The PDK used here is ASAP7 with modified .lib files: the timing, capacitance and power values were changed, while the .lef, .gds and wire RC files are unchanged. All results below are for the modified .lib, and differ from what the original PDK gives.

`src/rtl/pipe_ctrl_pkg.sv`:
```
// Shared definitions for the 5-stage pipeline hazard controller.
//   - ctrl_state_e : sequencing FSM states (INIT, RUN, DRAIN, HALTED)
//   - bit positions of the instruction fields decoded in ID
//   - LAT_DEFAULT  : default issue-to-readable latency in cycles
package pipe_ctrl_pkg;

  typedef enum logic [1:0] {
    INIT   = 2'd0,
    RUN    = 2'd1,
    DRAIN  = 2'd2,
    HALTED = 2'd3
  } ctrl_state_e;

  localparam int unsigned WMEM_BIT   = 31;
  localparam int unsigned WREG_BIT   = 30;
  localparam int unsigned R1_MSB     = 29;
  localparam int unsigned R1_LSB     = 25;
  localparam int unsigned R2_MSB     = 24;
  localparam int unsigned R2_LSB     = 20;
  localparam int unsigned WR_MSB     = 19;
  localparam int unsigned WR_LSB     = 15;
  localparam int unsigned ALUSRC_BIT = 10;
  localparam int unsigned BRANCH_BIT = 9;

  localparam int unsigned LAT_DEFAULT = 3;

endpackage

```
`src/rtl/hazard_scoreboard.sv`:
```
// Per-register scoreboard of in-flight writes.
// Each register has a down-counter loaded with LAT when a writer issues and
// decremented every cycle until zero; a register is readable when its
// counter is zero (or one, when the register file forwards WB writes).
// Ports:
//   clk_i, rst_ni       clock, synchronous active-low reset (clears all entries)
//   set_en_i            a register-writing instruction issues this cycle
//   set_addr_i          destination register of that instruction
//   rd_addr1_i/2_i      source registers being checked in ID
//   ready1_o/ready2_o   corresponding source is readable this cycle
//   busy_o              at least one entry is nonzero
module hazard_scoreboard
  import pipe_ctrl_pkg::*;
#(
  parameter int unsigned NREG      = 32,
  parameter int unsigned AW        = 5,
  parameter int unsigned LAT       = LAT_DEFAULT,
  parameter int unsigned WB_BYPASS = 0
) (
  input  logic          clk_i,
  input  logic          rst_ni,
  input  logic          set_en_i,
  input  logic [AW-1:0] set_addr_i,
  input  logic [AW-1:0] rd_addr1_i,
  input  logic [AW-1:0] rd_addr2_i,
  output logic          ready1_o,
  output logic          ready2_o,
  output logic          busy_o
);

  localparam int unsigned CW = (LAT < 1) ? 1 : $clog2(LAT + 1);
  localparam logic [CW-1:0] LAT_V = CW'(LAT);
  localparam logic [CW-1:0] ONE_V = CW'(1);

  logic [CW-1:0] pend_q [NREG];
  logic [CW-1:0] pend_d [NREG];
  logic [CW-1:0] pend1;
  logic [CW-1:0] pend2;

  // A new issue overwrites whatever is pending for that register.
  always_comb begin
    for (int unsigned i = 0; i < NREG; i++) begin
      pend_d[i] = pend_q[i];
      if (set_en_i && (32'(set_addr_i) == i)) begin
        pend_d[i] = LAT_V;
      end else if (pend_q[i] != '0) begin
        pend_d[i] = pend_q[i] - ONE_V;
      end
    end
  end

  always_ff @(posedge clk_i) begin
    if (!rst_ni) begin
      for (int unsigned i = 0; i < NREG; i++) begin
        pend_q[i] <= '0;
      end
    end else begin
      pend_q <= pend_d;
    end
  end

  // Read muxes written as a compare loop so addresses beyond NREG read as idle.
  always_comb begin
    pend1  = '0;
    pend2  = '0;
    busy_o = 1'b0;
    for (int unsigned i = 0; i < NREG; i++) begin
      if (32'(rd_addr1_i) == i) pend1 = pend_q[i];
      if (32'(rd_addr2_i) == i) pend2 = pend_q[i];
      if (pend_q[i] != '0) busy_o = 1'b1;
    end
  end

  // With WB forwarding, the value is usable in the cycle its write lands.
  always_comb begin
    ready1_o = (pend1 == '0) || ((WB_BYPASS != 0) && (pend1 == ONE_V));
    ready2_o = (pend2 == '0) || ((WB_BYPASS != 0) && (pend2 == ONE_V));
  end

endmodule

```
`src/rtl/pipe_hazard_ctrl.sv`:
```
// Pipeline sequencing controller for the IF/ID/EX/MEM/WB core.
// Stalls ID on read-after-write hazards using a per-register scoreboard,
// flushes IF/ID for taken branches resolved in ID, and sequences a
// halt/drain request.
// Ports:
//   clk, rst        clock, synchronous active-low reset
//   id_inst         instruction held in IF/ID
//   id_valid        IF/ID holds a real instruction
//   pcsrc           branch taken for id_inst
//   halt_req        level request to stop issue and drain
//   pc_we, ifid_we  PC / IF/ID may advance
//   ifid_flush      IF/ID loads a bubble at the next edge
//   idex_bubble     ID/EX loads a bubble
//   halted          pipeline drained and stopped
//   busy            scoreboard holds in-flight writes
// Optional (macro PIPE_HAZARD_PERF_CNT_EN):
//   stall_cycles    saturating count of RUN cycles stalled on a hazard
//   flush_count     saturating count of IF/ID flush cycles
module pipe_hazard_ctrl
  import pipe_ctrl_pkg::*;
#(
  parameter int unsigned NREG      = 32,
  parameter int unsigned AW        = 5,
  parameter int unsigned LAT       = LAT_DEFAULT,
  parameter int unsigned WB_BYPASS = 0
) (
  input  logic        clk,
  input  logic        rst,
  input  logic [31:0] id_inst,
  input  logic        id_valid,
  input  logic        pcsrc,
  input  logic        halt_req,
  output logic        pc_we,
  output logic        ifid_we,
  output logic        ifid_flush,
  output logic        idex_bubble,
  output logic        halted,
  output logic        busy
`ifdef PIPE_HAZARD_PERF_CNT_EN
  ,
  output logic [31:0] stall_cycles,
  output logic [31:0] flush_count
`endif
);

  ctrl_state_e   state_q;
  ctrl_state_e   state_d;

  logic          wmem;
  logic          wreg;
  logic          alusrc;
  logic          branch;
  logic [AW-1:0] reg1;
  logic [AW-1:0] reg2;
  logic [AW-1:0] wreg1;
  logic          uses_r1;
  logic          uses_r2;
  logic          ready1;
  logic          ready2;
  logic          sb_busy;
  logic          raw;
  logic          issue;
  logic          hold;
  logic          unused_inst_bits;

  always_comb begin
    wmem    = id_inst[WMEM_BIT];
    wreg    = id_inst[WREG_BIT];
    alusrc  = id_inst[ALUSRC_BIT];
    branch  = id_inst[BRANCH_BIT];
    reg1    = AW'(id_inst[R1_MSB:R1_LSB]);
    reg2    = AW'(id_inst[R2_MSB:R2_LSB]);
    wreg1   = AW'(id_inst[WR_MSB:WR_LSB]);
    uses_r1 = 1'b1;
    // Branches compare both operands and stores need the data register,
    // even when the ALU takes an immediate.
    uses_r2 = ~alusrc | branch | wmem;
  end

  assign unused_inst_bits = ^{id_inst[14:11], id_inst[8:0]};

  hazard_scoreboard #(
    .NREG      (NREG),
    .AW        (AW),
    .LAT       (LAT),
    .WB_BYPASS (WB_BYPASS)
  ) u_scoreboard (
    .clk_i      (clk),
    .rst_ni     (rst),
    .set_en_i   (issue & wreg),
    .set_addr_i (wreg1),
    .rd_addr1_i (reg1),
    .rd_addr2_i (reg2),
    .ready1_o   (ready1),
    .ready2_o   (ready2),
    .busy_o     (sb_busy)
  );

  always_comb begin
    raw   = id_valid & ((uses_r1 & ~ready1) | (uses_r2 & ~ready2));
    issue = (state_q == RUN) & ~halt_req & id_valid & ~raw;
    hold  = (state_q != RUN) | halt_req | raw;
  end

  always_ff @(posedge clk) begin
    if (!rst) begin
      state_q <= INIT;
    end else begin
      state_q <= state_d;
    end
  end

  always_comb begin
    state_d = state_q;
    unique case (state_q)
      INIT:    state_d = RUN;
      RUN:     if (halt_req) state_d = DRAIN;
      DRAIN: begin
        if (!halt_req)     state_d = RUN;
        else if (!sb_busy) state_d = HALTED;
      end
      HALTED:  if (!halt_req) state_d = RUN;
      default: state_d = INIT;
    endcase
  end

  always_comb begin
    pc_we       = 1'b0;
    ifid_we     = 1'b0;
    idex_bubble = 1'b1;
    if (!hold) begin
      pc_we       = 1'b1;
      ifid_we     = 1'b1;
      idex_bubble = ~id_valid;
    end
    // pcsrc only matters for a branch that actually leaves ID this cycle.
    ifid_flush = issue & branch & pcsrc;
    halted     = (state_q == HALTED);
    busy       = sb_busy;
  end

`ifdef PIPE_HAZARD_PERF_CNT_EN
  logic [31:0] stall_cycles_q;
  logic [31:0] flush_count_q;

  always_ff @(posedge clk) begin
    if (!rst) begin
      stall_cycles_q <= '0;
      flush_count_q  <= '0;
    end else begin
      if ((state_q == RUN) && raw && (stall_cycles_q != '1)) begin
        stall_cycles_q <= stall_cycles_q + 32'd1;
      end
      if (ifid_flush && (flush_count_q != '1)) begin
        flush_count_q <= flush_count_q + 32'd1;
      end
    end
  end

  assign stall_cycles = stall_cycles_q;
  assign flush_count  = flush_count_q;
`endif

endmodule

```
`config.mk`:
```
export PLATFORM = asap7
export DESIGN_NAME = pipe_hazard_ctrl
export DESIGN_NICKNAME = d
export VERILOG_FILES = /design/src/rtl/pipe_ctrl_pkg.sv /design/src/rtl/hazard_scoreboard.sv /design/src/rtl/pipe_hazard_ctrl.sv
export SDC_FILE = /design/constraint.sdc
export NUM_CORES = 1
export LEC_CHECK = 0
export BC_NLDM_LIB_FILES = /design/modified/asap7sc7p5t_AO_RVT_FF_nldm_211120.lib /design/modified/asap7sc7p5t_INVBUF_RVT_FF_nldm_220122.lib /design/modified/asap7sc7p5t_OA_RVT_FF_nldm_211120.lib /design/modified/asap7sc7p5t_SIMPLE_RVT_FF_nldm_211120.lib /design/modified/asap7sc7p5t_SEQ_RVT_FF_nldm_220123.lib
export BUFFER_PORTS_ARGS = -buffer_cell BUFx3_ASAP7_75t_R
export CORE_ASPECT_RATIO = 1.2
export CORE_MARGIN = 1
export CORE_UTILIZATION = 66
export CORNER = BC
export CTS_BUF_LIST = BUFx8_ASAP7_75t_R
export DETAILED_ROUTE_END_ITERATION = 10
export PLACE_DENSITY = 0.89
export SYNTH_ARGS = -nofsm -noshare
export SYNTH_HDL_FRONTEND = slang
export SYNTH_HIERARCHICAL = 1
export SYNTH_MINIMUM_KEEP_SIZE = 0
export SYNTH_SLANG_ARGS = --single-unit
```
`constraint.sdc`:
```
# times in ps, capacitances in fF
create_clock -name clk -period 910 [get_ports clk]
set_input_delay 45.5 -clock clk [delete_from_list [all_inputs] [get_ports clk]]
set_output_delay 45.5 -clock clk [all_outputs]
set_load 1 [all_outputs]
```
`asap7_excerpts/config.mk`:
```
# Excerpt of asap7/config.mk
# The design's config.mk overrides what is set with ?=.
export DONT_USE_CELLS          = *x1p*_ASAP7* *xp*_ASAP7*
export DONT_USE_CELLS          += SDF* ICG*
export IO_PLACER_H             ?= M4
export IO_PLACER_V             ?= M5
export MIN_ROUTING_LAYER       ?= M2
export MIN_CLK_ROUTING_LAYER   ?= M4
export MAX_ROUTING_LAYER       ?= M7
```
`asap7_excerpts/tech.lef`:
```
# Excerpt of asap7/lef/asap7_tech_1x_201209.lef
LAYER M2
  TYPE ROUTING ;
  DIRECTION HORIZONTAL ;
  WIDTH 0.018 ;
  PITCH 0.045 0.036 ;
END M2
LAYER M3
  TYPE ROUTING ;
  DIRECTION VERTICAL ;
  PITCH 0.036 ;
  WIDTH 0.018 ;
END M3
LAYER M4
  TYPE ROUTING ;
  DIRECTION HORIZONTAL ;
  PITCH 0.048 ;
  WIDTH 0.024 ;
END M4
LAYER M5
  TYPE ROUTING ;
  DIRECTION VERTICAL ;
  PITCH 0.048 ;
  WIDTH 0.024 ;
END M5
LAYER M6
  TYPE ROUTING ;
  DIRECTION HORIZONTAL ;
  PITCH 0.064 ;
  WIDTH 0.032 ;
END M6
LAYER M7
  TYPE ROUTING ;
  DIRECTION VERTICAL ;
  PITCH 0.064 ;
  WIDTH 0.032 ;
  TYPE ROUTING ;
  DIRECTION VERTICAL ;
END M7
# Excerpt of asap7/lef/asap7sc7p5t_28_R_1x_220121a.lef
SITE asap7sc7p5t
  CLASS CORE ;
  SIZE 0.054 BY 0.270 ;
END asap7sc7p5t
```
`asap7_excerpts/setRC.tcl`:
```
# Excerpt of asap7/setRC.tcl
# Resistance in kohm and capacitance in fF, per um of wire. Final timing uses extracted values instead.
set_layer_rc -layer M2 -resistance 4.62311E-02 -capacitance 1.84542E-01
set_layer_rc -layer M3 -resistance 3.63251E-02 -capacitance 1.53955E-01
set_layer_rc -layer M4 -resistance 2.03083E-02 -capacitance 1.89434E-01
set_layer_rc -layer M5 -resistance 1.93005E-02 -capacitance 1.71593E-01
set_layer_rc -layer M6 -resistance 1.18619E-02 -capacitance 1.76146E-01
set_layer_rc -layer M7 -resistance 1.25311E-02 -capacitance 1.47030E-01
set_wire_rc -signal -resistance 3.23151E-02 -capacitance 1.73323E-01
set_wire_rc -clock -resistance 5.13971E-02 -capacitance 1.44549E-01
```
`asap7_excerpts/modified/cells.lib`:
```
/* modified .lib: these are not the original PDK's values */
/* Excerpt of the modified library that the flow read. Cells: for some kinds of gate, the type with
   the most instances after synthesis (run 1). It also covers part of the worst setup path after
   synthesis (run 1). Some of that path's arcs have their delay table, with only the index points
   near the path's slews and loads. Of an arc's conditions, only those that set its delay on the
   path are kept. The other tables are samples, cut to their first index points. All files have the
   units and conditions of the first. Other cells, attributes and tables are omitted. */
/* /design/modified/asap7sc7p5t_AO_RVT_FF_nldm_211120.lib (modified) */
library (asap7sc7p5t_AO_RVT_FF_nldm_211120) {
  delay_model : table_lookup;
  capacitive_load_unit (1,ff);
  leakage_power_unit : "1pW";
  time_unit : "1ps";
  voltage_unit : "1V";
  nom_voltage : 0.77;
  lu_table_template (delay_template_7x7_x1) {
    variable_1 : input_net_transition;
    variable_2 : total_output_net_capacitance;
  }
  cell (AO21x1_ASAP7_75t_R) {
    area : 0.08748;
    leakage_power () {
      value : 31.1657;
    }
    pin (Y) {
      direction : output;
      function : "(A1 * A2) + (B)";
    }
    pin (A1) {
      direction : input;
      capacitance : 0.440206;
      rise_capacitance : 0.440206;
      fall_capacitance : 0.434234;
    }
    pin (A2) {
      direction : input;
      capacitance : 0.450263;
      rise_capacitance : 0.450263;
      fall_capacitance : 0.450141;
    }
    pin (B) {
      direction : input;
      capacitance : 0.450469;
      rise_capacitance : 0.445041;
      fall_capacitance : 0.450469;
    }
  }
  cell (AO32x2_ASAP7_75t_R) {
    area : 0.13122;
    pin (Y) {
      direction : output;
      function : "(A1 * A2 * A3) + (B1 * B2)";
      timing () {
        related_pin : "A3";
        timing_sense : positive_unate;
        timing_type : combinational;
        when : "(A1 * A2 * !B1 * !B2)";
        cell_rise (delay_template_7x7_x1) {
          index_1 ("5, 10");
          index_2 ("1.44, 2.88, 5.76");
          values ( \
            "25.0701, 28.4921, 34.1958", \
            "25.9447, 29.3765, 35.0695" \
          );
        }
      }
    }
    pin (A1) {
      direction : input;
      capacitance : 0.398965;
      rise_capacitance : 0.395693;
      fall_capacitance : 0.398965;
    }
    pin (A2) {
      direction : input;
      capacitance : 0.333376;
      rise_capacitance : 0.333376;
      fall_capacitance : 0.33123;
    }
    pin (A3) {
      direction : input;
      capacitance : 0.367223;
      rise_capacitance : 0.367223;
      fall_capacitance : 0.364652;
    }
    pin (B1) {
      direction : input;
      capacitance : 0.346025;
      rise_capacitance : 0.346025;
      fall_capacitance : 0.345913;
    }
    pin (B2) {
      direction : input;
      capacitance : 0.314978;
      rise_capacitance : 0.314978;
      fall_capacitance : 0.311589;
    }
  }
}
/* /design/modified/asap7sc7p5t_INVBUF_RVT_FF_nldm_220122.lib (modified) */
library (asap7sc7p5t_INVBUF_RVT_FF_nldm_211120) {
  lu_table_template (delay_template_7x7_x1) {
    variable_1 : input_net_transition;
    variable_2 : total_output_net_capacitance;
  }
  cell (BUFx2_ASAP7_75t_R) {
    area : 0.0729;
    leakage_power () {
      value : 35.6612;
    }
    pin (Y) {
      direction : output;
      function : "A";
      timing () {
        related_pin : "A";
        timing_sense : positive_unate;
        timing_type : combinational;
        cell_rise (delay_template_7x7_x1) {
          index_1 ("5, 10");
          index_2 ("1.44, 2.88, 5.76");
          values ( \
            "12.5763, 14.8429, 18.862", \
            "14.0875, 16.3483, 20.3698" \
          );
        }
      }
    }
    pin (A) {
      direction : input;
      capacitance : 0.398159;
      rise_capacitance : 0.398159;
      fall_capacitance : 0.397927;
    }
  }
  cell (INVx1_ASAP7_75t_R) {
    area : 0.04374;
    leakage_power () {
      value : 19.2436;
    }
    pin (Y) {
      direction : output;
      function : "!A";
      timing () {
        related_pin : "A";
        timing_sense : negative_unate;
        timing_type : combinational;
        cell_fall (delay_template_7x7_x1) {
          index_1 ("5, 10, 20");
          index_2 ("1.44, 2.88, 5.76");
          values ( \
            "6.25121, 9.53476, 16.0712", \
            "7.77798, 11.1423, 17.6151", \
            "9.957, 14.0717, 20.8242" \
          );
        }
      }
    }
    pin (A) {
      direction : input;
      capacitance : 0.574321;
      rise_capacitance : 0.57429;
      fall_capacitance : 0.574321;
    }
  }
}
/* /design/modified/asap7sc7p5t_OA_RVT_FF_nldm_211120.lib (modified) */
library (asap7sc7p5t_OA_RVT_FF_nldm_211120) {
  lu_table_template (delay_template_7x7_x1) {
    variable_1 : input_net_transition;
    variable_2 : total_output_net_capacitance;
  }
  cell (OA211x2_ASAP7_75t_R) {
    area : 0.11664;
    pin (Y) {
      direction : output;
      function : "(A1 * B * C) + (A2 * B * C)";
      timing () {
        related_pin : "C";
        timing_sense : positive_unate;
        timing_type : combinational;
        when : "(A1 * !A2 * B)";
        cell_rise (delay_template_7x7_x1) {
          index_1 ("5, 10, 20");
          index_2 ("1.44, 2.88, 5.76");
          values ( \
            "19.9817, 22.8343, 27.5647", \
            "20.7555, 23.6076, 28.338", \
            "22.1004, 24.9376, 29.6576" \
          );
        }
      }
    }
    pin (A1) {
      direction : input;
      capacitance : 0.438344;
      rise_capacitance : 0.434678;
      fall_capacitance : 0.438344;
    }
    pin (A2) {
      direction : input;
      capacitance : 0.462039;
      rise_capacitance : 0.461754;
      fall_capacitance : 0.462039;
    }
    pin (B) {
      direction : input;
      capacitance : 0.353984;
      rise_capacitance : 0.353984;
      fall_capacitance : 0.348536;
    }
    pin (C) {
      direction : input;
      capacitance : 0.362281;
      rise_capacitance : 0.362281;
      fall_capacitance : 0.355705;
    }
  }
  cell (OA21x2_ASAP7_75t_R) {
    area : 0.10206;
    leakage_power () {
      value : 53.2769;
    }
    pin (Y) {
      direction : output;
      function : "(A1 * B) + (A2 * B)";
    }
    pin (A1) {
      direction : input;
      capacitance : 0.500869;
      rise_capacitance : 0.494197;
      fall_capacitance : 0.500869;
    }
    pin (A2) {
      direction : input;
      capacitance : 0.525277;
      rise_capacitance : 0.525277;
      fall_capacitance : 0.525221;
    }
    pin (B) {
      direction : input;
      capacitance : 0.51542;
      rise_capacitance : 0.51542;
      fall_capacitance : 0.509694;
    }
  }
}
/* /design/modified/asap7sc7p5t_SIMPLE_RVT_FF_nldm_211120.lib (modified) */
library (asap7sc7p5t_SIMPLE_RVT_FF_nldm_250407) {
  lu_table_template (delay_template_7x7) {
    variable_1 : input_net_transition;
    variable_2 : total_output_net_capacitance;
  }
  power_lut_template (power_template_7x7) {
    variable_1 : input_transition_time;
    variable_2 : total_output_net_capacitance;
  }
  cell (AND2x2_ASAP7_75t_R) {
    area : 0.08748;
    cell_leakage_power : 52.092;
    leakage_power () {
      value : 52.092;
    }
    pin (Y) {
      direction : output;
      function : "(A * B)";
      internal_power () {
        related_pin : "B";
        rise_power (power_template_7x7) {
          index_1 ("5, 10, 20");
          index_2 ("1.44, 2.88");
          values ( \
            "0.808464, 0.835461", \
            "0.796239, 0.819837", \
            "0.780854, 0.795451" \
          );
        }
      }
    }
    pin (A) {
      direction : input;
      capacitance : 0.554216;
      rise_capacitance : 0.554216;
      fall_capacitance : 0.543151;
    }
    pin (B) {
      direction : input;
      capacitance : 0.565471;
      rise_capacitance : 0.564616;
      fall_capacitance : 0.565471;
    }
  }
  cell (AND4x1_ASAP7_75t_R) {
    area : 0.10206;
    pin (Y) {
      direction : output;
      function : "(A * B * C * D)";
      timing () {
        related_pin : "A";
        timing_sense : positive_unate;
        timing_type : combinational;
        cell_rise (delay_template_7x7) {
          index_1 ("5, 10, 20");
          index_2 ("0.72, 1.44, 2.88");
          values ( \
            "17.1309, 19.7276, 24.0867", \
            "18.1727, 20.7683, 25.1165", \
            "20.5048, 23.0886, 27.4236" \
          );
        }
      }
    }
    pin (A) {
      direction : input;
      capacitance : 0.644438;
      rise_capacitance : 0.64326;
      fall_capacitance : 0.644438;
    }
    pin (B) {
      direction : input;
      capacitance : 0.601582;
      rise_capacitance : 0.601582;
      fall_capacitance : 0.59125;
    }
    pin (C) {
      direction : input;
      capacitance : 0.599869;
      rise_capacitance : 0.599869;
      fall_capacitance : 0.588619;
    }
    pin (D) {
      direction : input;
      capacitance : 0.617455;
      rise_capacitance : 0.617455;
      fall_capacitance : 0.605491;
    }
  }
  cell (NAND2x1_ASAP7_75t_R) {
    area : 0.08748;
    cell_leakage_power : 29.9393;
    leakage_power () {
      value : 29.9393;
    }
    pin (Y) {
      direction : output;
      function : "(!A) + (!B)";
      timing () {
        related_pin : "A";
        timing_sense : negative_unate;
        timing_type : combinational;
        cell_rise (delay_template_7x7) {
          index_1 ("20, 40");
          index_2 ("0.72, 1.44, 2.88, 5.76");
          values ( \
            "11.1878, 13.3687, 17.0752, 24.0712", \
            "15.0082, 17.8111, 22.6405, 30.4759" \
          );
        }
      }
    }
    pin (A) {
      direction : input;
      capacitance : 0.852394;
      rise_capacitance : 0.852394;
      fall_capacitance : 0.825795;
    }
    pin (B) {
      direction : input;
      capacitance : 0.853634;
      rise_capacitance : 0.852363;
      fall_capacitance : 0.853634;
    }
  }
  cell (NOR2x1_ASAP7_75t_R) {
    area : 0.08748;
    cell_leakage_power : 22.4777;
    leakage_power () {
      value : 22.4777;
    }
    pin (Y) {
      direction : output;
      function : "(!A * !B)";
      timing () {
        related_pin : "A";
        timing_sense : negative_unate;
        timing_type : combinational;
        cell_rise (delay_template_7x7) {
          index_1 ("5, 10");
          index_2 ("0.72, 1.44");
          values ( \
            "5.90341, 7.54702", \
            "6.96379, 8.65986" \
          );
        }
      }
    }
    pin (A) {
      direction : input;
      capacitance : 0.849763;
      rise_capacitance : 0.821145;
      fall_capacitance : 0.849763;
    }
    pin (B) {
      direction : input;
      capacitance : 0.861268;
      rise_capacitance : 0.861268;
      fall_capacitance : 0.859739;
    }
  }
  cell (OR3x1_ASAP7_75t_R) {
    area : 0.08748;
    cell_leakage_power : 31.3069;
    leakage_power () {
      value : 31.3069;
    }
    pin (Y) {
      direction : output;
      function : "(A) + (B) + (C)";
      internal_power () {
        related_pin : "C";
        rise_power (power_template_7x7) {
          index_1 ("5, 10");
          index_2 ("0.72, 1.44");
          values ( \
            "0.517192, 0.534117", \
            "0.504317, 0.517775" \
          );
        }
      }
    }
    pin (A) {
      direction : input;
      capacitance : 0.62101;
      rise_capacitance : 0.62101;
      fall_capacitance : 0.619844;
    }
    pin (B) {
      direction : input;
      capacitance : 0.582528;
      rise_capacitance : 0.571387;
      fall_capacitance : 0.582528;
    }
    pin (C) {
      direction : input;
      capacitance : 0.613955;
      rise_capacitance : 0.601505;
      fall_capacitance : 0.613955;
    }
  }
  cell (OR4x1_ASAP7_75t_R) {
    area : 0.10206;
    pin (Y) {
      direction : output;
      function : "(A) + (B) + (C) + (D)";
      timing () {
        related_pin : "C";
        timing_sense : positive_unate;
        timing_type : combinational;
        cell_rise (delay_template_7x7) {
          index_1 ("10, 20, 40, 80");
          index_2 ("0.72, 1.44");
          values ( \
            "18.3971, 21.4954", \
            "21.8785, 25.0172", \
            "26.4085, 29.5267", \
            "31.9127, 35.1356" \
          );
        }
      }
    }
    pin (A) {
      direction : input;
      capacitance : 0.624084;
      rise_capacitance : 0.624084;
      fall_capacitance : 0.622611;
    }
    pin (B) {
      direction : input;
      capacitance : 0.582963;
      rise_capacitance : 0.572037;
      fall_capacitance : 0.582963;
    }
    pin (C) {
      direction : input;
      capacitance : 0.581717;
      rise_capacitance : 0.569683;
      fall_capacitance : 0.581717;
    }
    pin (D) {
      direction : input;
      capacitance : 0.598921;
      rise_capacitance : 0.585836;
      fall_capacitance : 0.598921;
    }
  }
}
/* /design/modified/asap7sc7p5t_SEQ_RVT_FF_nldm_220123.lib (modified) */
library (asap7sc7p5t_SEQ_RVT_FF_nldm_220123) {
  lu_table_template (delay_template_7x7) {
    variable_1 : input_net_transition;
    variable_2 : total_output_net_capacitance;
  }
  power_lut_template (passive_power_template_7x1) {
    variable_1 : input_transition_time;
  }
  cell (DFFHQNx1_ASAP7_75t_R) {
    area : 0.2916;
    leakage_power () {
      value : 64.8001;
    }
    pin (QN) {
      direction : output;
      function : "IQN";
      timing () {
        related_pin : "CLK";
        timing_sense : non_unate;
        timing_type : rising_edge;
        cell_rise (delay_template_7x7) {
          index_1 ("5, 10, 20");
          index_2 ("0.72, 1.44, 2.88");
          values ( \
            "42.5312, 46.7286, 53.5915", \
            "44.513, 48.6603, 55.531", \
            "47.7435, 51.9435, 58.8051" \
          );
        }
      }
    }
    pin (CLK) {
      direction : input;
      capacitance : 0.50113;
      rise_capacitance : 0.496751;
      fall_capacitance : 0.50113;
      internal_power () {
        when : "(!D * !QN)";
        fall_power (passive_power_template_7x1) {
          index_1 ("5, 10, 20");
          values ( \
            "0.788333, 0.78197, 0.776306" \
          );
        }
      }
    }
    pin (D) {
      direction : input;
      capacitance : 0.596496;
      rise_capacitance : 0.596496;
      fall_capacitance : 0.594486;
    }
    ff (IQN,IQNN) {
      clocked_on : "CLK";
      next_state : "!D";
    }
  }
}
```
The following results are with the modified .lib, not the original.
Word-level counts from Yosys, hierarchy flattened. Cells that the tools add are included.

Equality and inequality tests: 100. $add $sub $neg: 32. Mux-type cells: 167. Reduce and logical (&&, ||, !) cells: 103. Bitwise operators: 19.

Operators by type and width (number): $mux W2 (132); $eq A5 B5 Y1 const B (48); $reduce_bool A2 Y1 (64); $eq A5 B4 Y1 const B (24); $sub A2 B1 Y2 const B (32); $eq A5 B3 Y1 const B (12); $mux W1 (34); $logic_and A1 B1 Y1 (32); $eq A5 B2 Y1 const B (6); $eq A5 B1 Y1 const B (3); $logic_not A5 Y1 (3); $and A1 B1 Y1 (8); $pmux W2 S4 (1); $logic_not A2 Y1 (3); $not A1 Y1 (6); $or A1 B1 Y1 (5); $eq A2 B2 Y1 const B (2); $ne A2 B2 Y1 const B (2); $ne A3 B3 Y1 const B (1); $reduce_and A3 Y1 (1); $eq A2 B1 Y1 const B (1); $ne A2 B1 Y1 const B (1).

Output and inout bits: 6. Register bits: 66. Logic and storage cells: 454. Bits of input ports: 37.

Logic depth before layout (Yosys ltp). Gate-level depths: netlist (run 1).

Depth after elaboration: 43. Depth in mapped cells: 19.

Hierarchy. The synthesis (run 1) kept the hierarchy.

Modules (own cells, without submodules): hazard_scoreboard (times used 1, area an instance 61.251 sq um, seq. area each 18.662 sq um, cells an instance 538); pipe_hazard_ctrl (times used 1, area an instance 2.552 sq um, seq. area each 0.583 sq um, cells an instance 23).

Least setup slack after synthesis (run 1). No wires, ideal clock.

Path kind: in2reg. Start: in id_inst[26]. End: reg u_scoreboard/pend_q[40] (netlist name). Stages on the path: 18. Arrival: 377.8 ps. Slack: 513.3 ps. Buffers on the path: 3. Cell sequence: BUFx2 -> INVx1 -> NAND2x1 -> OR4x1 -> OA211x2 -> AND5x1 -> AND4x1 -> AO32x1 -> BUFx2 -> AND2x2 -> AO32x2 -> AND4x2 -> BUFx2 -> AND2x2 -> AND3x1 -> AND3x1 -> AO21x1 -> AND2x2.

Cells in the longest elaborated chain, start to end: 42. Elaborated cells on any way between the ends: 74.

RTL lines: start: declaration (line pipe_hazard_ctrl.sv:29) `input logic [31:0] id_inst,`; $logic_not A5 Y1 (line hazard_scoreboard.sv:68) `if (32'(rd_addr1_i) == i) pend1 = pend_q[i];`; $mux W2 (31 in series) (line hazard_scoreboard.sv:68); $mux W2 (*) (line hazard_scoreboard.sv:68); $logic_not A2 Y1 (*) (line hazard_scoreboard.sv:76) `ready1_o = (pend1 == '0) || ((WB_BYPASS != 0) && (pend1 == ONE_V));`; net ready1 (line pipe_hazard_ctrl.sv:58) `logic ready1;`; $not A1 Y1 (*) (line pipe_hazard_ctrl.sv:100) `raw = id_valid & ((uses_r1 & ~ready1) | (uses_r2 & ~ready2));`; $or A1 B1 Y1 (*) (line pipe_hazard_ctrl.sv:100); $and A1 B1 Y1 (*) (line pipe_hazard_ctrl.sv:100); $not A1 Y1 (*) (line pipe_hazard_ctrl.sv:101) `issue = (state_q == RUN) & ~halt_req & id_valid & ~raw;`; $and A1 B1 Y1 (*) (line pipe_hazard_ctrl.sv:101); $and A1 B1 Y1 (*) (line pipe_hazard_ctrl.sv:90) `.set_en_i (issue & wreg),`; $logic_and A1 B1 Y1 (*) (line hazard_scoreboard.sv:44) `if (set_en_i && (32'(set_addr_i) == i)) begin`; $mux W2 / $reduce_bool A2 Y1 (equally long branches); end signal: assignment (line hazard_scoreboard.sv:58) `pend_q <= pend_d;`; end: declaration (line hazard_scoreboard.sv:35) `logic [CW-1:0] pend_q [NREG];`.

Mark *: on every way through the listed nets, which the timed path passes. The rest lies on a longest branch. A chain may end at the register's enable or synchronous reset.

Worst setup path in the final report (run 1).
Start: reg u_scoreboard/pend_q[53] (netlist name). End: out ifid_flush.

Elaborated cells on any way between the ends: 65.

RTL lines: $mux W2 (27 in series) (line hazard_scoreboard.sv:68); $logic_not A2 Y1 (line hazard_scoreboard.sv:76); net ready1 (line pipe_hazard_ctrl.sv:58); $not A1 Y1 (line pipe_hazard_ctrl.sv:100); $or A1 B1 Y1 (line pipe_hazard_ctrl.sv:100); $and A1 B1 Y1 (line pipe_hazard_ctrl.sv:100); $not A1 Y1 (line pipe_hazard_ctrl.sv:101); $and A1 B1 Y1 (line pipe_hazard_ctrl.sv:101); $and A1 B1 Y1 (2 in series) (line pipe_hazard_ctrl.sv:137) `ifid_flush = issue & branch & pcsrc;`; end: declaration (line pipe_hazard_ctrl.sv:35) `output logic ifid_flush,`.

The timed path passes the listed nets, and every way through them passes these cells.

Cells and area after synthesis (run 1), for the excerpt's cell types.
Cells by type: DFFHQNx1 (number 66, area of all instances 19.246 sq um); AND2x2 (number 62, area of all instances 5.424 sq um); INVx1 (number 58, area of all instances 2.537 sq um); OR3x1 (number 54, area of all instances 4.724 sq um); OA21x2 (number 43, area of all instances 4.389 sq um); AO21x1 (number 43, area of all instances 3.762 sq um); NOR2x1 (number 38, area of all instances 3.324 sq um); BUFx2 (number 32, area of all instances 2.333 sq um); AND4x1 (number 25, area of all instances 2.552 sq um); NAND2x1 (number 19, area of all instances 1.662 sq um); OR4x1 (number 16, area of all instances 1.633 sq um); OA211x2 (number 11, area of all instances 1.283 sq um); AO32x2 (number 1, area of all instances 0.131 sq um); other types (21) (number 93, area of all instances 10.804 sq um); all cells (number 561, area of all instances 63.802 sq um).

Cell delays on the worst setup path before layout (run 1). No wires, ideal clock.

Path kind: in2reg. Input arrival: 45.5 ps.

Arc by arc: BUFx2 (pins A to Y, edges rise to rise, input transition 0.0 ps, output load 4.94 fF, cell delay 16.2 ps, output arrival 61.7 ps); INVx1 (pins A to Y, edges rise to fall, input transition 17.2 ps, output load 5.18 fF, cell delay 18.6 ps, output arrival 80.3 ps); NAND2x1 (pins A to Y, edges fall to rise, input transition 27.5 ps, output load 2.52 fF, cell delay 18.1 ps, output arrival 98.5 ps); OR4x1 (pins C to Y, edges rise to rise, input transition 21.9 ps, output load 0.36 fF, cell delay 20.7 ps, output arrival 119.2 ps); OA211x2 (pins C to Y, edges rise to rise, input transition 7.8 ps, output load 0.55 fF, cell delay 18.7 ps, output arrival 137.9 ps); AND5x1 (pins E to Y, edges rise to rise, input transition 7.5 ps, output load 0.64 fF, cell delay 26.5 ps, output arrival 164.4 ps); AND4x1 (pins A to Y, edges rise to rise, input transition 10.7 ps, output load 0.37 fF, cell delay 17.1 ps, output arrival 181.4 ps); AO32x1 (pins A3 to Y, edges rise to rise, input transition 7.4 ps, output load 0.40 fF, cell delay 19.4 ps, output arrival 200.9 ps); BUFx2 (pins A to Y, edges rise to rise, input transition 9.6 ps, output load 0.91 fF, cell delay 13.1 ps, output arrival 214.0 ps); AND2x2 (pins B to Y, edges rise to rise, input transition 6.0 ps, output load 0.37 fF, cell delay 11.7 ps, output arrival 225.7 ps); AO32x2 (pins A3 to Y, edges rise to rise, input transition 4.8 ps, output load 3.20 fF, cell delay 29.1 ps, output arrival 254.8 ps); AND4x2 (pins D to Y, edges rise to rise, input transition 19.6 ps, output load 0.40 fF, cell delay 23.0 ps, output arrival 277.8 ps); BUFx2 (pins A to Y, edges rise to rise, input transition 7.7 ps, output load 3.62 fF, cell delay 16.7 ps, output arrival 294.4 ps); AND2x2 (pins B to Y, edges rise to rise, input transition 13.5 ps, output load 3.63 fF, cell delay 18.5 ps, output arrival 313.0 ps); AND3x1 (pins C to Y, edges rise to rise, input transition 13.4 ps, output load 2.33 fF, cell delay 21.2 ps, output arrival 334.2 ps); AND3x1 (pins C to Y, edges rise to rise, input transition 16.6 ps, output load 0.94 fF, cell delay 17.4 ps, output arrival 351.6 ps); AO21x1 (pins B to Y, edges rise to rise, input transition 9.6 ps, output load 0.56 fF, cell delay 13.4 ps, output arrival 365.0 ps); AND2x2 (pins B to Y, edges rise to rise, input transition 9.0 ps, output load 0.60 fF, cell delay 12.8 ps, output arrival 377.8 ps).

Arrival: 377.8 ps. Data required time: 891.2 ps. Slack: 513.3 ps.

The following results are with the modified .lib, not the original.
==> summary.txt, run 1 <==
Timing
  – Tmin final: 402.1 ps
  – Finish-stage setup viols: 0
  – Fin crit share: 0.4419
  – Final Hold Violating Endpoints: 0
  – Setup TNS: 0 ps
  – Worst rel slew slack: 0.6013
  – Worst slew pin tran: between 100 and 150 ps
  – Max-slew violations: 0
  – Final Worst Setup Slack: roughly 500 ps
  – Max Freq: between 2000 and 2500 MHz
  – RSZ-0062 raised after global routing: no
  – Clock Skew: around 2.5 ps

Routing
  – Via/cell ratio: around 8.3
  – WL/cell: 2.440 um
  – DR iter-0 viols: 191
  – Total Wirelength: ~1600 um
  – DRC Markers: 0
  – Antenna Nets Post-Route: 0
  – First-pass DRT Iterations: 4
  – Vias: 5,382

Floorplanning
  – Full die area: 140.2 sq um
  – Die height: 12.77 um
  – Rows: 39
  – Die width: 10.98 um
  – Initial Utilization: 0.6800
  – Core area: between 90 and 100 sq um
  – Number of I/O pins: 43

Layout
  – Layout area overhead: 6.079%
  – Cell area after layout: 67.68 sq um
  – Diode count: 0
  – Nets: 599
  – Fraction of layout cells with a size suffix above 1: 0.3422
  – Leading cell types in the layout, fill and taps excluded: DFFHQNx1, AND2x2, INVx1
  – Fillers: between 400 and 500
  – Final core utilization: 0.7214
  – Commonest non-fill, non-tap cell in the layout: DFFHQNx1

Logic synthesis
  – Cell Area, Synth: 63.80 sq um
  – Syn. warnings: 33
  – Seq cells post-synth: 66
  – Synth Net Count: 598
  – Avg Inst Size Synth: 0.1137 sq um
  – Synth Flop Type: DFFHQNx1
  – Yosys cell types: 34
  – Top cells by area, synth: DFFHQNx1, AND2x2, OR3x1
  – Synth area leader: DFFHQNx1
  – Share of the synthesized area in the top cell type: 0.3016
  – Cells after synthesis: 561
  – Seq/Total Area, Yosys: 0.3016
  – Post-synthesis async set-or-reset flop share: 0

Place
  – Placer Congestion: between 0.7 and 0.8
  – Setup WS pre-CTS: ~480 ps
  – Area post-placement: 65.46 sq um
  – I/O Buffers: 29
  – HPWL after detailed placement: 1172 um

Global route
  – First-pass GRT wire length: 2441 um
  – GR Util All Layers: 0.1366
  – Vias in the first global route: roughly 5,000
  – Largest net degree at the start of global routing: 68
  – Congestion Overflow GR: 0

Pwr
  – PwrDens: 3687 mW/mm^2
  – Max IR drop VDD: 1341 uV
  – Final Power: 0.2495 mW
  – Leakage: 22.15 nW

Critical path
  – Crit. End Element: output pin
  – FF-to-FF setup slack: 514 ps
  – R2r startpoint: u_scoreboard/pend_q[53]
  – CP max-delay cell: DFFHQNx1
  – CP arrival: 357 ps
  – Data required, critical path: roughly 860 ps
  – Worst R2R Path Depth: 15
  – CP Launch Type: flop
  – Crit path top cell by count: AND2x2
  – Worst path cell trace: AND2x2 > AO21x1 > OR5x1 > OA211x2 > AND5x1 > AND4x1 > AO32x1 > AND2x2 > AO32x2 > AND5x2 > BUFx3
  – Peak per-stage delay on the critical path: 62 ps
  – Reg-to-reg endpoint: u_scoreboard/pend_q[48]
  – Setup CP Type: reg -> out
  – CP max FO: 5

Run
  – Max Cap Viol: 0

CTS
  – Clk root buf: BUFx8
  – Max clock buf depth: 2
  – Post-cts resize count: 0
  – Worst-Skew Late Latency: 38 ps
  – Worst-path clk slew: 12 ps
  – Sink Count: 66
  – Num CTS Buffers: 9
  – TritonCTS clock tree: done
  – Post-CTS Hold Buffers: 0
  – H-tree depth: 3
  – Post-CTS Setup Bufs: 0

Worst hold path
  – Worst Hold Launch: halt_req
  – Hold Path Class: in -> reg
  – Hold Path Stages: 2
  – Worst Hold Endpoint: state_q[1]

Status
  – Status: completed
[cells by family (layout without fill, tap and decap cells)]
family	count (synthesis)	after routing	synth area share
simple gates	274	274	0.4027
compound gates	121	121	0.2038
buf+inv	100	106	0.09186
flops	66	66	0.3016
[synth_stat cells, types with 14 or more instances]
library cell,n
DFFHQNx1,66
AND2x2,62
INVx1,58
OR3x1,54
AO21x1,43
OA21x2,43
NOR2x1,38
BUFx2,32
AND4x1,25
AND3x1,24
NAND2x1,19
OR4x1,16
AND5x1,14
[state kept, by name, indices dropped and copies added (netlist names)]
register	count
state_q	2
u_scoreboard/pend_q	64
[how the worst max path moves through the flow]
| stage | cells after the start | from | end | slack [ps] |
|---|---|---|---|---|
| floorplan | 18 | id_inst[26] | u_scoreboard/pend_q[40] | 513 |
| global placement | 16 | id_inst[29] | u_scoreboard/pend_q[48] | 486 |
| detailed placement | 16 | id_inst[29] | u_scoreboard/pend_q[48] | 482 |
| CTS | 11 | u_scoreboard/pend_q[53] | ifid_flush | 510 |
| global route | 11 | u_scoreboard/pend_q[53] | ifid_flush | 500 |
| finish | 11 | u_scoreboard/pend_q[53] | ifid_flush | 508 |
[power breakdown]
part | leakage (nW) | internal [mW] | switching [mW]
sequential | 4.68 | 0.119 | 0.000417
combinational | 16.6 | 0.0123 | 0.0155
clock | 0.850 | 0.0589 | 0.0436
total | 22.2 | 0.190 | 0.0595
[final cells by class]
class | instances | area [sq um] | share of cell area
Clock buffer | 9 | 1.575 | 0.02327
Clock inverter | 7 | 0.6415 | 0.009479
Inverter | 61 | 2.712 | 0.04007
Multi-Input combinational cell | 395 | 38.70 | 0.5717
Sequential cell | 66 | 19.25 | 0.2844
Tap cell | 78 | 2.274 | 0.03361
Timing Repair Buffer | 29 | 2.537 | 0.03748
[worst max-delay path, delay by kind of cell, from the launching register on]
family,cells,cell delay (ps)
buffers and inverters,1,12
flip-flops,1,62
AND/OR/NAND/NOR,6,133
AO/OA/AOI/OAI,4,110
[per-layer routing]
| metal | vias to the layer above | GRT usage | wire length [um] |
|---|---|---|---|
| M6 | 0 | 0 | 0 |
| M4 | 102 | 0.04034 | 223 |
| M7 | - | 0 | 0 |
| M5 | 2 | 0.05796 | 96 |
| M2 | 2730 | 0.2882 | 493 |
| M1 | 1997 | - | - |
| M3 | 551 | 0.2800 | 760 |
[through the flow]
stage / cells / hold WS, ps
floorplan: 561 / 49.36
global placement: 629 / 54.37
detailed placement: 629 / 55.49
CTS: 645 / 25.92
global route: 645 / 24.42
finish: 645 / 26.15
(Power assumes the default switching activity.)
==> run 2, diff against run 1 <==
- CORE_UTILIZATION: 66 -> 56
- PLACE_DENSITY: 0.89 -> 0.8
- clock period: 910 -> 360 ps (I/O delays scaled with it)
The following results are with the modified .lib, not the original.
==> run 2 against run 1 <==
  * Core utilization shrank 7.1 points
  * Global-route usage down 0.91 points
  * Critical path depth is 4 higher
  * First-iteration DRC count increased by 30%
  * Register-to-register slack lost 500 ps
  * Total power rose to 2.5 times the previous value
  * Sequential power increased to 2.5 times the previous value
  * Cell area increased by 7.9%
  * Critical endpoint is now u_scoreboard/pend_q[54]
==> summary.txt, run 2 (same netlist as run 1, synthesis figures left out) <==
CTS
  – Num CTS Buffers: 9
  – Post-cts resize count: 0
  – Worst-path clk slew: 11 ps
  – Worst-Skew Late Latency: 38 ps
  – Max clock buf depth: 2
  – Post-CTS Hold Buffers: 1
  – Sink Count: 66
  – H-tree depth: 3
  – Clk root buf: BUFx8
  – Post-CTS Setup Bufs: 0
  – TritonCTS clock tree: done

Place
  – I/O Buffers: 29
  – Inst Count DP: 691
  – Placer Congestion: 0.7027
  – HPWL after detailed placement: around 1300 um

Pwr
  – Sw frac: 0.2316
  – Leakage: 25.21 nW
  – Net load switching power: between 0.1 and 0.15 mW
  – Register share of total power: 0.480
  – PwrDens: 8602 mW/mm^2
  – Final Power: between 0.6 and 0.7 mW
  – Max IR drop VDD: approximately 4000 uV
  – Power Internal: 0.4825 mW
  – Clock share of power: 0.394
  – Gate power share: 0.126

Timing
  – Worst rel slew slack: 0.6176
  – Fin crit share: 0.9654
  – Tmin final: roughly 350 ps
  – Fin Hold WS: 7.823 ps
  – Finish-stage setup viols: 0
  – Clock Skew: 2.340 ps
  – Final Hold Violating Endpoints: 0
  – Max Freq: approximately 2900 MHz
  – Max-slew violations: 0
  – RSZ-0062 raised after global routing: no
  – Worst slew pin tran: around 120 ps

Run
  – Max Cap Viol: 0

Critical path
  – Buf/Inv on CP: 0
  – Crit. End Element: flop
  – CP max-delay cell: DFFHQNx1
  – CP max FO: 6
  – CP arrival: 383 ps
  – Setup CP Type: reg -> reg
  – Crit path from: u_scoreboard/pend_q[53]
  – CP Launch Type: flop
  – CP top delay family: simple AND/OR/NAND/NOR gates
  – Worst path cell trace: AND2x2 > AO21x1 > OR5x1 > OA211x2 > AND5x1 > AND4x1 > AO32x1 > AND2x2 > AO32x2 > AND4x2 > AND2x4 > AND3x4 > AND2x2 > AO21x1 > AND2x2
  – R2r startpoint: u_scoreboard/pend_q[53]
  – Data required, critical path: 395 ps
  – FF-to-FF setup slack: around 12 ps
  – Peak per-stage delay on the critical path: 49 ps
  – Crit path top cell by count: AND2x2

Floorplanning
  – Core area: 112.2 sq um
  – Number of I/O pins: between 40 and 50
  – Rows: 43
  – Die height: 13.69 um
  – Die width: 11.74 um
  – Full die area: roughly 160 sq um
  – Initial Utilization: 0.5685

Layout
  – Max FFs per register: 64
  – Final core utilization: 0.6505
  – Cell Count, Final, Fillers Out: around 700
  – Nets: 654
  – Layout area overhead: 14.42%
  – Regs by FF count: u_scoreboard/pend_q (64), state_q (2)
  – Leading cell types in the layout, fill and taps excluded: BUFx3, DFFHQNx1, AND2x2
  – Fraction of layout cells with a size suffix above 1: 0.4019
  – Fillers: 617
  – Commonest non-fill, non-tap cell in the layout: BUFx3
  – Biggest register: u_scoreboard/pend_q
  – Diode count: 0

Routing
  – DR iter-0 viols: between 200 and 250
  – Via/cell ratio: roughly 8.0
  – First-pass DRT Iterations: 4
  – Total Wirelength: 1685 um
  – WL/cell: 2.380 um
  – Vias: 5,661
  – Antenna Nets Post-Route: 0
  – DRC Markers: 0

Global route
  – Congestion Overflow GR: 0
  – GR Util All Layers: 0.1275
  – First-pass GRT wire length: 2574 um
  – Largest net degree at the start of global routing: 68
  – Vias in the first global route: 5,139

Worst hold path
  – Worst Hold Launch: id_inst[18]
  – Hold Path Class: in -> reg

Status
  – Status: completed
[run 2: cell types whose count changed in the layout (fill, tap and decap cells not counted), moves of 2 or more]
cell	change
AND3x1	-2
BUFx3	+52
BUFx6f	+2
AND3x4	+2
INVx2	+2
INVx3	-2
[run 2: final cells by class]
cell class,count,area (sq um),share of cell area
Tap cell,86,2.508,0.03435
Multi-Input combinational cell,395,38.99,0.5341
Timing Repair Buffer,84,7.450,0.1021
Clock inverter,7,0.5249,0.007190
Inverter,61,2.712,0.03715
Clock buffer,9,1.575,0.02157
Sequential cell,66,19.25,0.2636
[run 2: metal layers]
| layer | up-vias | wire, um | part of all wire | GRT usage |
|---|---|---|---|---|
| M7 | - | 0 | 0 | 0 |
| M6 | 0 | 4 | 0.0024 | 0 |
| M5 | 2 | 96 | 0.057 | 0.05354 |
| M4 | 95 | 228 | 0.14 | 0.03368 |
| M3 | 538 | 828 | 0.49 | 0.2550 |
| M2 | 2919 | 527 | 0.31 | 0.2804 |
| M1 | 2107 | - | - | - |
[run 2: power groups by stage]
stage,Sequential [mW],Combinational (mW),Clock (mW)
6_report,0.301,0.0790,0.247
3_3_place_gp,0.310,0.0763,0
4_1_cts,0.302,0.0778,0.248
5_1_grt,0.301,0.0811,0.258
3_5_place_dp,0.310,0.0773,0
2_1_floorplan,0.310,0.0628,0
[run 2: final timing paths]
kind,endpoint,cells past startpoint
hold reg to reg,u_scoreboard/pend_q[13],2
setup / recovery,u_scoreboard/pend_q[54],15
setup reg to reg,u_scoreboard/pend_q[54],15
hold / removal,u_scoreboard/pend_q[37],3
[run 2: worst register-to-register path, stage delays in order, from the launching register on]
cell and delay (ps):
DFFHQNx1 49, AND2x2 17, AO21x1 18, OR5x1 37, OA211x2 29, AND5x1 15, AND4x1 10, AO32x1 25
AND2x2 14, AO32x2 29, AND4x2 18, AND2x4 20, AND3x4 20, AND2x2 15, AO21x1 19, AND2x2 13
[run 2: stage by stage]
| step | instance area, sq um | setup TNS, ps | setup WS, ps |
|---|---|---|---|
| final | 73.00 | 0 | 12.44 |
| after global placement | 70.83 | 0 | 9.303 |
| after CTS | 73.00 | 0 | 11.53 |
| after detailed placement | 70.83 | 0 | 5.836 |
| after floorplan | 64.18 | -5.288 | -2.645 |
| after global routing | 73.00 | 0 | 5.512 |
==> run 3, diff against run 2 <==
- SETUP_SLACK_MARGIN: default -> 30.0
The following results are with the modified .lib, not the original.
==> run 3 against run 2 <==
  * Maximum frequency fell by 0.98%
  * Largest power group unchanged
  * Largest cell class unchanged
  * Via count grew 1.4%
  * Global-route usage is 0.15 points higher
  * Sequential cell count unchanged
  * Clock power about the same
  * First-iteration DRC count fell by 5.2%
  * Sequential share of layout area shrank 0.57 points
  * Critical endpoint is now u_scoreboard/pend_q[40]
  * Clock skew decreased by 0.38 ps
  * Register-to-register slack lost 3 ps
  * Worst hold slack gained 1.0 ps
==> summary.txt, run 3 (same netlist as run 1, synthesis figures left out) <==
Timing
  – Finish-stage setup viols: 0
  – Worst rel slew slack: 0.5785
  – Setup TNS: 0 ps
  – Tmin final: 351.0 ps
  – Fin crit share: 0.9750
  – Max Freq: between 2000 and 3000 MHz
  – Max-slew violations: 0
  – Clock Skew: between 1.5 and 2 ps
  – Final Worst Setup Slack: 8.989 ps
  – RSZ-0062 raised after global routing: yes
  – Final Hold Violating Endpoints: 0
  – Worst slew pin tran: 134.9 ps

Global route
  – First-pass GRT wire length: about 2600 um
  – Vias in the first global route: approximately 5,100
  – GR Util All Layers: 0.1290
  – Largest net degree at the start of global routing: 68
  – Congestion Overflow GR: 0

CTS
  – Worst-Skew Late Latency: 38 ps
  – Num CTS Buffers: 9
  – Sink Count: 66
  – H-tree depth: 3
  – TritonCTS clock tree: done
  – Worst-path clk slew: 11 ps
  – Clk root buf: BUFx8
  – Max clock buf depth: 2

Routing
  – Antenna Nets Post-Route: 0
  – M4 routed WL: 249 um
  – Top routing layer in use: M7
  – First-pass DRT Iterations: 4
  – Via/cell ratio: roughly 8.1
  – DRC Markers: 0
  – M2 wire length: about 530 um
  – DR iter-0 viols: 236
  – WL/cell: 2.405 um
  – Total Wirelength: approximately 1700 um
  – DR WL M3: 842 um
  – Vias: about 5,700

Floorplanning
  – Rows: 43
  – Die width: 11.74 um
  – Core area: 112.2 sq um
  – Die height: 13.69 um
  – Initial Utilization: 0.5685
  – Number of I/O pins: 43
  – Full die area: about 160 sq um

Status
  – Status: completed

Layout
  – Cell area after layout: ~75 sq um
  – Nets: 659
  – Fraction of layout cells with a size suffix above 1: 0.4147
  – Fillers: 589
  – Max FFs per register: 64
  – Leading cell types in the layout, fill and taps excluded: BUFx3, DFFHQNx1, INVx1
  – Final core utilization: 0.6649
  – Regs by FF count: u_scoreboard/pend_q (64), state_q (2)
  – Commonest non-fill, non-tap cell in the layout: BUFx3
  – Layout area overhead: 16.96%
  – Diode count: 0
  – Biggest register: u_scoreboard/pend_q

Place
  – Placer Congestion: 0.6872
  – Setup WS pre-CTS: 4.324 ps
  – I/O Buffers: 29
  – HPWL after detailed placement: 1317 um
  – Area post-placement: slightly above 70 sq um

Critical path
  – CP arrival: 379 ps
  – R2r startpoint: u_scoreboard/pend_q[53]
  – CP Launch Type: flop
  – Crit. End Element: flop
  – Setup CP Type: reg -> reg
  – CP max FO: 5
  – Data required, critical path: 388 ps
  – Worst R2R Path Depth: 15
  – FF-to-FF setup slack: 9 ps
  – Crit path from: u_scoreboard/pend_q[53]

Pwr
  – Leakage: 26.16 nW
  – PwrDens: 8454 mW/mm^2
  – Max IR drop VDD: around 4400 uV

Worst hold path
  – Worst Hold Launch: id_inst[18]
  – Hold Path Class: in -> reg
  – Hold Path Stages: 3

Run
  – Max Cap Viol: 0
==> run 3: layer usage <==
metal  up-vias  GRT usage
M4         103    0.04122
M7           -          0
M2        2956     0.2757
M1        2117          -
M3         556     0.2619
M6           2          0
M5           8    0.05004
==> run 3: layout make-up <==
cell class              count  area, sq um  share of cell area
multi-input cells         395        40.05              0.5367
flip-flops and latches     66        19.25              0.2579
repair buffers             89        8.004              0.1073
inverters                  61        2.712             0.03634
well taps                  86        2.508             0.03361
clock buffers               9        1.575             0.02110
clock inverters             7       0.5249            0.007034
==> run 3: timing repair <==
action                                  in CTS  in global routing
pin swaps                                    3                  9
endpoints found under the setup margin      50                 68
cloned                                       0                  0
endpoints found under the hold margin        2                  0
hold buffers                                 1                  0
setup buffers                                3                  2
resized for setup                            9                  8
==> run 3: path summary, 6_finish.rpt <==
| path | endpoint |
|---|---|
| setup / recovery | u_scoreboard/pend_q[40] |
| hold / removal | u_scoreboard/pend_q[37] |
| hold reg to reg | u_scoreboard/pend_q[13] |
| setup reg to reg | u_scoreboard/pend_q[40] |
==> run 3: where the power goes <==
group	internal, mW	switching, mW
logic	0.0383	0.0426
clock network	0.144	0.105
registers	0.300	0.000929
==> run 3: worst max-delay path, stage by stage, from the launching register on <==
cell and delay [ps]:
DFFHQNx1 52, AND2x2 16, AO21x1 13, OR5x1 21, OA211x2 20, AND5x1 23
AND4x1 19, AO32x1 23, AND2x2 14, AO32x2 24, AND4x2 30, AND2x4 16
AND3x4 20, AND3x1 18, AO21x1 14, AND2x2 13
==> run 3: stage by stage <==
step / std cells / power, mW / hold WS, ps
2_1_floorplan: 561 / 0.3732 / 21.86
3_3_place_gp: 691 / 0.3869 / 38.58
3_5_place_dp: 691 / 0.3878 / 39.61
4_1_cts: 711 / 0.6301 / 6.782
5_1_grt: 713 / 0.6428 / 6.976
6_report: 713 / 0.6308 / 8.841
